## src/rtl/trunk_unit_if.sv

```systemverilog
// Load-data bus between the memory stage and the truncation/extension unit.
interface trunk_unit_if;
   localparam int unsigned OP_W   = 3;
   localparam int unsigned DATA_W = 32;
   localparam int unsigned ADDR_W = 12;

   logic [OP_W-1:0]   opcode;
   logic [DATA_W-1:0] entrada;
   logic [ADDR_W-1:0] direccion;
   logic [DATA_W-1:0] salida;

   // Memory stage drives the load request and consumes the result.
   modport master (
      output opcode,
      output entrada,
      output direccion,
      input  salida
   );

   // Truncation unit consumes the request and drives the result.
   modport slave (
      input  opcode,
      input  entrada,
      input  direccion,
      output salida
   );
endinterface

```

## src/rtl/trunk_unit.sv

```systemverilog
// Load-data truncation and extension: picks the byte/halfword/word a load
// asks for out of the memory word and extends it to 32 bits, registered.
module trunk_unit (
   input  logic         clk,
   input  logic         reset,
   trunk_unit_if.slave  bus
);
   localparam int unsigned DATA_W = 32;
   localparam int unsigned BYTE_W = 8;
   localparam int unsigned HALF_W = 16;

   localparam logic [2:0] OP_LB  = 3'b000;
   localparam logic [2:0] OP_LH  = 3'b001;
   localparam logic [2:0] OP_LBU = 3'b100;
   localparam logic [2:0] OP_LHU = 3'b101;

   logic [BYTE_W-1:0] byte_c;
   logic [HALF_W-1:0] half_c;
   logic [DATA_W-1:0] result_c;
   logic              unused_addr_c;

   // Only the byte offset within the word matters.
   assign unused_addr_c = ^bus.direccion[11:2];

   // Little-endian byte lane select.
   always_comb begin
      byte_c = bus.entrada[7:0];
      unique case (bus.direccion[1:0])
         2'd0: byte_c = bus.entrada[7:0];
         2'd1: byte_c = bus.entrada[15:8];
         2'd2: byte_c = bus.entrada[23:16];
         2'd3: byte_c = bus.entrada[31:24];
         default: byte_c = bus.entrada[7:0];
      endcase
   end

   // Aligned halfword containing the address; bit 0 is ignored.
   always_comb begin
      half_c = bus.entrada[15:0];
      if (bus.direccion[1]) begin
         half_c = bus.entrada[31:16];
      end
   end

   // Extension by load type; LW, LWL, LWR and unused codes pass the word.
   always_comb begin
      result_c = bus.entrada;
      case (bus.opcode)
         OP_LB:   result_c = {{(DATA_W-BYTE_W){byte_c[BYTE_W-1]}}, byte_c};
         OP_LH:   result_c = {{(DATA_W-HALF_W){half_c[HALF_W-1]}}, half_c};
         OP_LBU:  result_c = {{(DATA_W-BYTE_W){1'b0}}, byte_c};
         OP_LHU:  result_c = {{(DATA_W-HALF_W){1'b0}}, half_c};
         default: result_c = bus.entrada;
      endcase
   end

   // Output register into write-back; reset dominates.
   always_ff @(posedge clk) begin
      if (!reset) begin
         bus.salida <= DATA_W'(0);
      end else begin
         bus.salida <= result_c;
      end
   end
endmodule

```

## src/flat_wrapper.sv

```systemverilog
// flat-port wrapper written by rule: the top's interface ports become plain ports
module trunk_unit_flat 
  (clk, reset, bus_opcode, bus_entrada, bus_direccion, bus_salida);
  trunk_unit_if bus_i ();
  input  logic clk;
  input  logic reset;
  input wire logic [$bits(bus_i.opcode)-1:0] bus_opcode;
  input wire logic [$bits(bus_i.entrada)-1:0] bus_entrada;
  input wire logic [$bits(bus_i.direccion)-1:0] bus_direccion;
  output wire logic [$bits(bus_i.salida)-1:0] bus_salida;
  assign bus_i.opcode = bus_opcode;
  assign bus_i.entrada = bus_entrada;
  assign bus_i.direccion = bus_direccion;
  assign bus_salida = bus_i.salida;
  trunk_unit u_core (.clk(clk), .reset(reset), .bus(bus_i));
endmodule
```

## config.mk

```make
export PLATFORM = asap7
export DESIGN_NAME = trunk_unit_flat
export DESIGN_NICKNAME = d
export VERILOG_FILES = /design/src/rtl/trunk_unit_if.sv /design/src/rtl/trunk_unit.sv /design/src/flat_wrapper.sv
export SDC_FILE = /design/constraint.sdc
export NUM_CORES = 1
export LEC_CHECK = 0
export BUFFER_PORTS_ARGS = -buffer_cell BUFx4_ASAP7_75t_R
export CAP_MARGIN = 5
export CORE_MARGIN = 1
export CORE_UTILIZATION = 51
export CORNER = BC
export CTS_BUF_LIST = BUFx8_ASAP7_75t_R
export DETAILED_ROUTE_END_ITERATION = 6
export GPL_TIMING_DRIVEN = 0
export PLACE_DENSITY = 0.89
export SETUP_SLACK_MARGIN = 50.0
export SKIP_LAST_GASP = 1
export SYNTH_ARGS = -nofsm -noshare
export SYNTH_HDL_FRONTEND = slang
export SYNTH_SLANG_ARGS = --single-unit
export TNS_END_PERCENT = 1
```

## constraint.sdc

```tcl
# times in ps, capacitances in fF
create_clock -name clk -period 200 [get_ports clk]
set_input_delay 40 -clock clk [delete_from_list [all_inputs] [get_ports clk]]
set_output_delay 40 -clock clk [all_outputs]
set_load 0.5 [all_outputs]
```

==> reports/results.ini, run 1 <==
[global_route]
gr-total-overflow = 0
first_global_vias = 1950
grtUsageTotal_pct = 8.25
grt_pass1_wl_um = 880
grt_max_degree = 11

[drt]
drtIter0Drc = 13
dr_total_vias = 2037
drc = 0
m2Wirelength_um = 188
drt_pass1_iterations = 2
route.m4.wl_um = 62
routed_wirelength_um = 556
wl_m3_um = 267
top_layer_used = M5
routed_via_density = 6.01
post_drt_wl_per_cell_um = 1.64
ant_nets = 0

[hold_path]
min_to = u_core.bus.salida[1]
min_from = bus_entrada[1]
min_path_type = in -> reg
whs_path_depth = 2

[worst_setup_path]
arrival_ps = 174
cp_num_buf_inv = 3
worst_path_largest_cell_delay_ps = 31
required_ps = 226
worstSetupStartpointType = primary input
critPathSlowestCell = AND3x1
crit_family = buffers and inverters
crit_type = in -> reg
cp-startpoint = bus_opcode[0]
path_max_fanout = 10
critPathCaptureType = register
path_cells = BUFx4 > BUFx2 > INVx2 > AO21x1 > AND3x1 > AO32x1

[synthesis]
synth_area_um2 = 26.6
yosys.area.top_type = DFFHQNx1
ys_warn_count = 1
avgSynthCellArea_um2 = 0.133
ys_seq_area_share_pct = 35.0
synth_area_leaders = DFFHQNx1, NAND3x2, NAND2x1, INVx1, AND2x2
postSynthCellCount = 201
ys_seq_elements = 32
synth_top_area_share_pct = 35.0
synthTopCellsByCount = INVx1, DFFHQNx1, NAND2x1
synth_most_common_cell = INVx1
synthesis.nets = 250
ys_types = 28
synth_flop_cell = DFFHQNx1
async_flop_share_pct = 0

[cells_and_area]
largest_reg_flops = 32
layout-drive-gt1-share_pct = 50.5
multi_input_area_um2 = 14.1
largest_register = u_core.bus.salida
postLayoutCellArea_um2 = 37.8
num-nets-final = 336
fillers = 241
register_area_um2 = 9.33
antenna_cells = 0
reg_top3 = u_core.bus.salida x32
areaGrowthSynthToFinish_pct = 42.0

[clock_network]
cts_tree = done
cts.path.max_buffers = 2
cts-root-buf = BUFx8
cts.sinks = 32
cts_buffers = 5
clk_pin_slew_ps = 10
cts-htree-levels = 2

[place]
place_congestion = 0.502
io_buffers = 70
placed_area_um2 = 35.5
place_hpwl_um = 442

[run_status]
status = finished clean

[floorplanning]
die_x_um = 9.23
die_area_um2 = 85.1
io_pins = 81
row_count = 26
core-area_um2 = 50.4
start_util_pct = 52.8
dieHeight_um = 9.23

[power_and_ir_drop]
p_leak_nw = 26.1
power.density_nw_per_um2 = 16600
ir_worst_vdd_uv = 5340

[sta]
rsz0062_at_grt = false
setup_viol = 0
fin_crit_ps = 149
max_freq_mhz = 6730
slew_headroom_pct = 88.0
tns_ps = 0
hold_violations = 0
timing.final.crit_share_pct = 74.3
drv_slew = 0
worst_pin_slew_ps = 38.5

[flow_run]
cap_violations = 0

==> power by group <==
| group | total (mW) | internal (mW) | switching, mW |
|---|---|---|---|
| Clock | 0.197 | 0.116 | 0.0817 |
| Combinational | 0.162 | 0.0981 | 0.0643 |
| Sequential | 0.268 | 0.263 | 0.00502 |
==> area by class of cell <==
| class | instances | area share, % |
|---|---|---|
| Inverter | 39 | 4.93 |
| Clock inverter | 2 | 0.270 |
| Sequential cell | 32 | 24.7 |
| Buffer | 13 | 4.05 |
| Tap cell | 52 | 4.01 |
| Clock buffer | 5 | 2.31 |
| Multi-Input combinational cell | 117 | 37.4 |
| Timing Repair Buffer | 79 | 22.4 |
==> metrics by stage <==
step / setup WS (ps) / std cells / utilization (%) / power (mW) / hold slack [ps]
after global placement: 4.01 / 323 / 70.4 / 0.431 / 60.4
after CTS: 48.6 / 333 / 73.5 / 0.627 / 23.3
after detailed placement: 3.60 / 323 / 70.4 / 0.432 / 60.5
after floorplan: 35.4 / 201 / - / 0.359 / 42.6
final: 51.3 / 339 / 75.0 / 0.628 / 23.5
after global routing: 49.5 / 339 / 75.0 / 0.643 / 22.9
==> cells in the final DEF (no fill, tap or decap) <==
master,Yosys,layout
AND2x2,18,18
AND3x1,1,1
AND4x1,8,8
AO21x1,8,8
AO221x1,8,8
AO32x1,7,7
AOI211x1,1,1
AOI21x1,2,2
BUFx12f,2,4
BUFx2,8,7
BUFx3,1,5
BUFx4,0,70
BUFx4f,1,1
BUFx6f,1,5
BUFx8,0,5
DFFHQNx1,32,32
INVx1,37,37
INVx2,1,2
INVx4,1,1
INVx8,0,1
NAND2x1,21,20
NAND2x2,0,1
NAND3x1,6,6
NAND3x2,10,10
NOR2x1,1,1
NOR3x1,1,1
OA211x2,3,3
OA21x2,9,9
OA31x2,1,1
OR2x2,2,2
OR3x1,9,9
OR4x1,1,1
==> metal layers <==
layer / up-vias / track usage, %
M7: - / 0
M5: 0 / 4.12
M4: 39 / 3.52
M3: 155 / 16.4
M2: 1013 / 16.2
M6: 0 / 0
M1: 830 / -
==> worst max path at each step <==
| stage | to | slack (ps) | cells after the start |
|---|---|---|---|
| floorplan | u_core.bus.salida[25] | 35 | 6 |
| global placement | u_core.bus.salida[15] | 4 | 6 |
| detailed placement | u_core.bus.salida[15] | 4 | 6 |
| CTS | u_core.bus.salida[28] | 49 | 7 |
| global route | u_core.bus.salida[5] | 49 | 6 |
| finish | u_core.bus.salida[2] | 51 | 6 |
==> what timing repair did <==
item	CTS	global route
gates resized for setup	6	2
endpoints found under the setup margin	18	10
setup buffers	1	6
gates cloned	2	0
pin swaps	1	0
hold buffers	0	0
==> cell families (layout without fill, tap and decap cells) <==
logic type,after synthesis,count (layout),share of synthesized area [%]
AOI/OAI and AO/OA,39,39,17.2
DFF,32,32,35.0
and+or+nand+nor,78,78,35.7
buffers and inverters,52,138,12.1
Power figures use the tool's default switching activity.
==> run 2: changes to the inputs <==
--- a/config.mk
+++ b/config.mk
@@ -8,12 +8,12 @@
 export BUFFER_PORTS_ARGS = -buffer_cell BUFx4_ASAP7_75t_R
 export CAP_MARGIN = 5
 export CORE_MARGIN = 1
-export CORE_UTILIZATION = 51
+export CORE_UTILIZATION = 47
 export CORNER = BC
 export CTS_BUF_LIST = BUFx8_ASAP7_75t_R
 export DETAILED_ROUTE_END_ITERATION = 6
 export GPL_TIMING_DRIVEN = 0
-export PLACE_DENSITY = 0.89
+export PLACE_DENSITY = 0.86
 export SETUP_SLACK_MARGIN = 50.0
 export SKIP_LAST_GASP = 1
 export SYNTH_ARGS = -nofsm -noshare
==> constraint.sdc (replaced) <==
# times in ps, capacitances in fF
create_clock -name clk -period 130 [get_ports clk]
set_input_delay 26 -clock clk [delete_from_list [all_inputs] [get_ports clk]]
set_output_delay 26 -clock clk [all_outputs]
set_load 0.5 [all_outputs]
==> run 2 against run 1 <==
Effect of this change: core utilization shrank 4.3 points; worst setup slack lost 46 ps; flip-flop and latch count is the same; via count shrank 1.6%; wire length grew 3.1%; clock power grew 55%; final cell count grew 0.29%; global-route usage shrank 0.18 points; die area grew 6.6%; final area grew 1.6%; critical endpoint is now u_core.bus.salida[27]; largest cell class unchanged.
==> reports/results.ini, run 2 (synthesis gave the netlist of run 1 again) <==
[run_status]
status = finished clean

[clock_network]
cts.sinks = 32
cts-root-buf = BUFx8
clk_pin_slew_ps = 10
cts_buffers = 5
cts_tree = done
cts.path.max_buffers = 2
cts-htree-levels = 2

[place]
place_hpwl_um = 451
post-place-ws_ps = -53.8
io_buffers = 70
place_congestion = 0.496

[drt]
post_drt_wl_per_cell_um = 1.69
ant_nets = 0
drc = 0
routed_wirelength_um = 573
drt_pass1_iterations = 2
dr_total_vias = 2004
routed_via_density = 5.89
drtIter0Drc = 44

[global_route]
top_usage_layer = M3
use_m3_pct = 16.0
use_m2_pct = 15.9
grt_pass1_wl_um = 905
grtUsageTotal_pct = 8.07
first_global_vias = 1954
gr-total-overflow = 0
m4_usage_pct = 3.22
grt_max_degree = 11

[worst_setup_path]
path_max_fanout = 10
cp-startpoint = bus_opcode[1]
worstSetupStartpointType = primary input
arrival_ps = 151
required_ps = 155
critPathCaptureType = register
crit_type = in -> reg

[power_and_ir_drop]
ir_worst_vdd_uv = 6260
power.total_mw = 0.977
power.density_nw_per_um2 = 25400
p_leak_nw = 26.7

[flow_run]
cap_violations = 0

[cells_and_area]
final_common_cell = BUFx4
largest_reg_flops = 32
final_cell_mix = BUFx4, INVx1, DFFHQNx1
reg_top3 = u_core.bus.salida x32
num-nets-final = 335
largest_register = u_core.bus.salida
antenna_cells = 0
fillers = 257
areaGrowthSynthToFinish_pct = 44.2
layout-drive-gt1-share_pct = 51.7

[sta]
setup_viol = 0
slew_headroom_pct = 88.5
hold_violations = 0
worst_pin_slew_ps = 36.9
rsz0062_at_grt = true
fin_crit_ps = 125
setup_ws_ps = 4.94
drv_slew = 0
max_freq_mhz = 8000
hold_slack_ps = 7.05
timing.final.crit_share_pct = 96.2

[floorplanning]
core-area_um2 = 54.3
io_pins = 81
dieHeight_um = 9.53
die_area_um2 = 90.8
start_util_pct = 49.0
die_x_um = 9.53
row_count = 27

[hold_path]
min_path_type = in -> reg
min_from = bus_entrada[31]

run 2: changes by cell type in the layout (fill, tap and decap cells not counted), sizes merged:
cell and delta:
BUF -1
run 2: layer usage:
metal	part of all wire [%]	wire length, um	vias up
M7	0	0	-
M6	0	0	0
M5	7.2	41	0
M4	9.6	55	45
M3	48	274	141
M2	35	201	990
M1	-	-	828
run 2: worst max-delay path: stages:
cell and delay [ps]:
BUFx4 17, BUFx2 22, AND2x2 28, BUFx4f 25
NAND2x1 14, NAND3x2 15
run 2: cell type report:
cell class | count | area, um2 | share of cell area (%)
timing repair buffer | 78 | 8.81 | 22.9
multi-input combinational | 117 | 14.2 | 37.0
buffer | 13 | 1.60 | 4.17
sequential | 32 | 9.33 | 24.3
clock inverter | 2 | 0.102 | 0.266
inverter | 39 | 1.91 | 4.97
clock buffer | 5 | 0.875 | 2.28
tap | 54 | 1.57 | 4.10
run 2: report_power, final:
group	switching (mW)	internal, mW	leakage (nW)
Clock	0.128	0.178	0.810
Combinational	0.101	0.158	20.7
Sequential	0.00767	0.404	5.15
run 2: stage by stage:
stage | cell area (um2) | TNS [ps] | cells | utilization [%]
floorplan | 26.8 | -451 | 201 | -
global placement | 35.5 | -1405 | 325 | 65.4
detailed placement | 35.5 | -1416 | 325 | 65.4
CTS | 38.3 | 0 | 339 | 70.5
global route | 38.4 | 0 | 340 | 70.7
finish | 38.4 | 0 | 340 | 70.7
run 2: timing repair:
action / CTS / global route
resized for setup: 25 / 3
setup buffers: 5 / 1
setup endpoints to repair: 64 / 64
gates cloned: 2 / 0
hold buffers: 0 / 0
pin swaps: 6 / 5
run 2: path summary, 6_finish.rpt:
check                                    to  slack, ps  cells after the start
worst max-delay path  u_core.bus.salida[27]          5                      6
worst min-delay path  u_core.bus.salida[31]          7                      3
==> run 3: changes to the inputs <==
--- a/config.mk
+++ b/config.mk
@@ -14,8 +14,6 @@
 export DETAILED_ROUTE_END_ITERATION = 6
 export GPL_TIMING_DRIVEN = 0
 export PLACE_DENSITY = 0.86
-export SETUP_SLACK_MARGIN = 50.0
-export SKIP_LAST_GASP = 1
 export SYNTH_ARGS = -nofsm -noshare
 export SYNTH_HDL_FRONTEND = slang
 export SYNTH_SLANG_ARGS = --single-unit
==> run 3 against run 2 <==
Effect of this change: worst setup slack lost 1.6 ps; combinational power shrank 2%; wire length shrank 1.7%; die area is the same; sequential share of layout area grew 0.38 points; global-route usage shrank 0.11 points; critical path type unchanged.
==> reports/results.ini, run 3 (synthesis gave the netlist of run 1 again) <==
[power_and_ir_drop]
ir_worst_vdd_uv = 6190
p_leak_nw = 25.8
power.density_nw_per_um2 = 25700
power.total_mw = 0.971

[sta]
worst_pin_slew_ps = 68.6
timing.final.crit_share_pct = 97.4
slew_headroom_pct = 78.6
drv_slew = 0
max_freq_mhz = 7900
hold_slack_ps = 8.53
hold_violations = 0
tns_ps = 0
fin_crit_ps = 127
setup_viol = 0

[worst_setup_path]
critPathSlowestCell = OR4x1
path_max_fanout = 5
critPathCaptureType = register
crit_type = in -> reg
path_cells = BUFx4f > NAND2x2 > OA211x2 > OR4x1 > BUFx6f > BUFx12f > NAND3x2
worstSetupStartpointType = primary input
worst_path_largest_cell_delay_ps = 29
crit_family = simple AND/OR/NAND/NOR gates
cp_num_buf_inv = 3
required_ps = 154
arrival_ps = 151

[floorplanning]
core-area_um2 = 54.3
die_area_um2 = 90.8
io_pins = 81
row_count = 27
dieHeight_um = 9.53
die_x_um = 9.53
start_util_pct = 49.0

[clock_network]
cts.sinks = 32
cts_tree = done
cts.path.max_buffers = 2
cts_buffers = 5
clk_pin_slew_ps = 11
cts-htree-levels = 2
cts-root-buf = BUFx8

[hold_path]
min_path_type = in -> reg
min_to = u_core.bus.salida[3]
min_from = bus_entrada[3]
whs_path_depth = 2

[drt]
dr_total_vias = 1972
m2Wirelength_um = 201
drtIter0Drc = 55
routed_wirelength_um = 563
routed_via_density = 5.85
post_drt_wl_per_cell_um = 1.67
top_layer_used = M5
ant_nets = 0
drc = 0
drt_pass1_iterations = 2
route.m4.wl_um = 51
wl_m3_um = 270

[place]
place_congestion = 0.496
io_buffers = 70
placed_cells = 325
place_hpwl_um = 451

[global_route]
grtUsageTotal_pct = 7.96
gr-total-overflow = 0
first_global_vias = 1919
grt_max_degree = 17
grt_pass1_wl_um = 896

[cells_and_area]
largest_register = u_core.bus.salida
areaGrowthSynthToFinish_pct = 42.0
final_core_util_pct = 69.6
reg_top3 = u_core.bus.salida x32
num-nets-final = 332
antenna_cells = 0
layout-drive-gt1-share_pct = 50.9
final_common_cell = BUFx4
fin_cells = 337
largest_reg_flops = 32
final_cell_mix = BUFx4, INVx1, DFFHQNx1

[run_status]
status = finished clean

[flow_run]
cap_violations = 0

run 3: metrics by stage:
stage               cell area [um2]  worst slack [ps]
floorplan                      26.8             -20.6
global placement               35.5             -52.4
detailed placement             35.5             -53.8
CTS                            37.4             -1.37
global route                   37.8            -0.629
finish                         37.8              3.39
run 3: area by class of cell:
cell class                      instances  area (um2)
Buffer                                 11        1.40
Clock buffer                            5       0.875
Clock inverter                          2       0.102
Fill cell                             262        16.5
Inverter                               39        1.90
Multi-Input combinational cell        117        14.2
Sequential cell                        32        9.33
Tap cell                               54        1.57
Timing Repair Buffer                   77        8.43
run 3: how the worst max path moves through the flow:
stage / from / endpoint / slack, ps / cells past startpoint
final: bus_entrada[31] / u_core.bus.salida[27] / 3 / 7
after floorplan: bus_direccion[1] / u_core.bus.salida[25] / -21 / 6
after global routing: bus_entrada[31] / u_core.bus.salida[27] / -0.6 / 7
after global placement: bus_direccion[1] / u_core.bus.salida[30] / -52 / 7
after CTS: bus_entrada[23] / u_core.bus.salida[29] / -1 / 7
after detailed placement: bus_direccion[1] / u_core.bus.salida[29] / -54 / 7
run 3: power by group:
group	total, mW	internal [mW]	leakage [nW]	switching [mW]
clock network	0.305	0.178	0.810	0.127
registers	0.412	0.404	5.15	0.00757
logic	0.254	0.154	19.9	0.101
run 3: per-layer routing:
layer	global-route usage [%]	up-vias
M6	0	0
M1	-	822
M4	3.12	45
M5	4.41	0
M3	15.6	140
M7	0	-
M2	15.9	965
run 3: what timing repair did:
item                       CTS  global route
setup endpoints to repair   25            15
pin swaps                    4             4
gates resized for setup     12             6
setup buffers                2             3
hold buffers                 0             0
gates cloned                 2             0
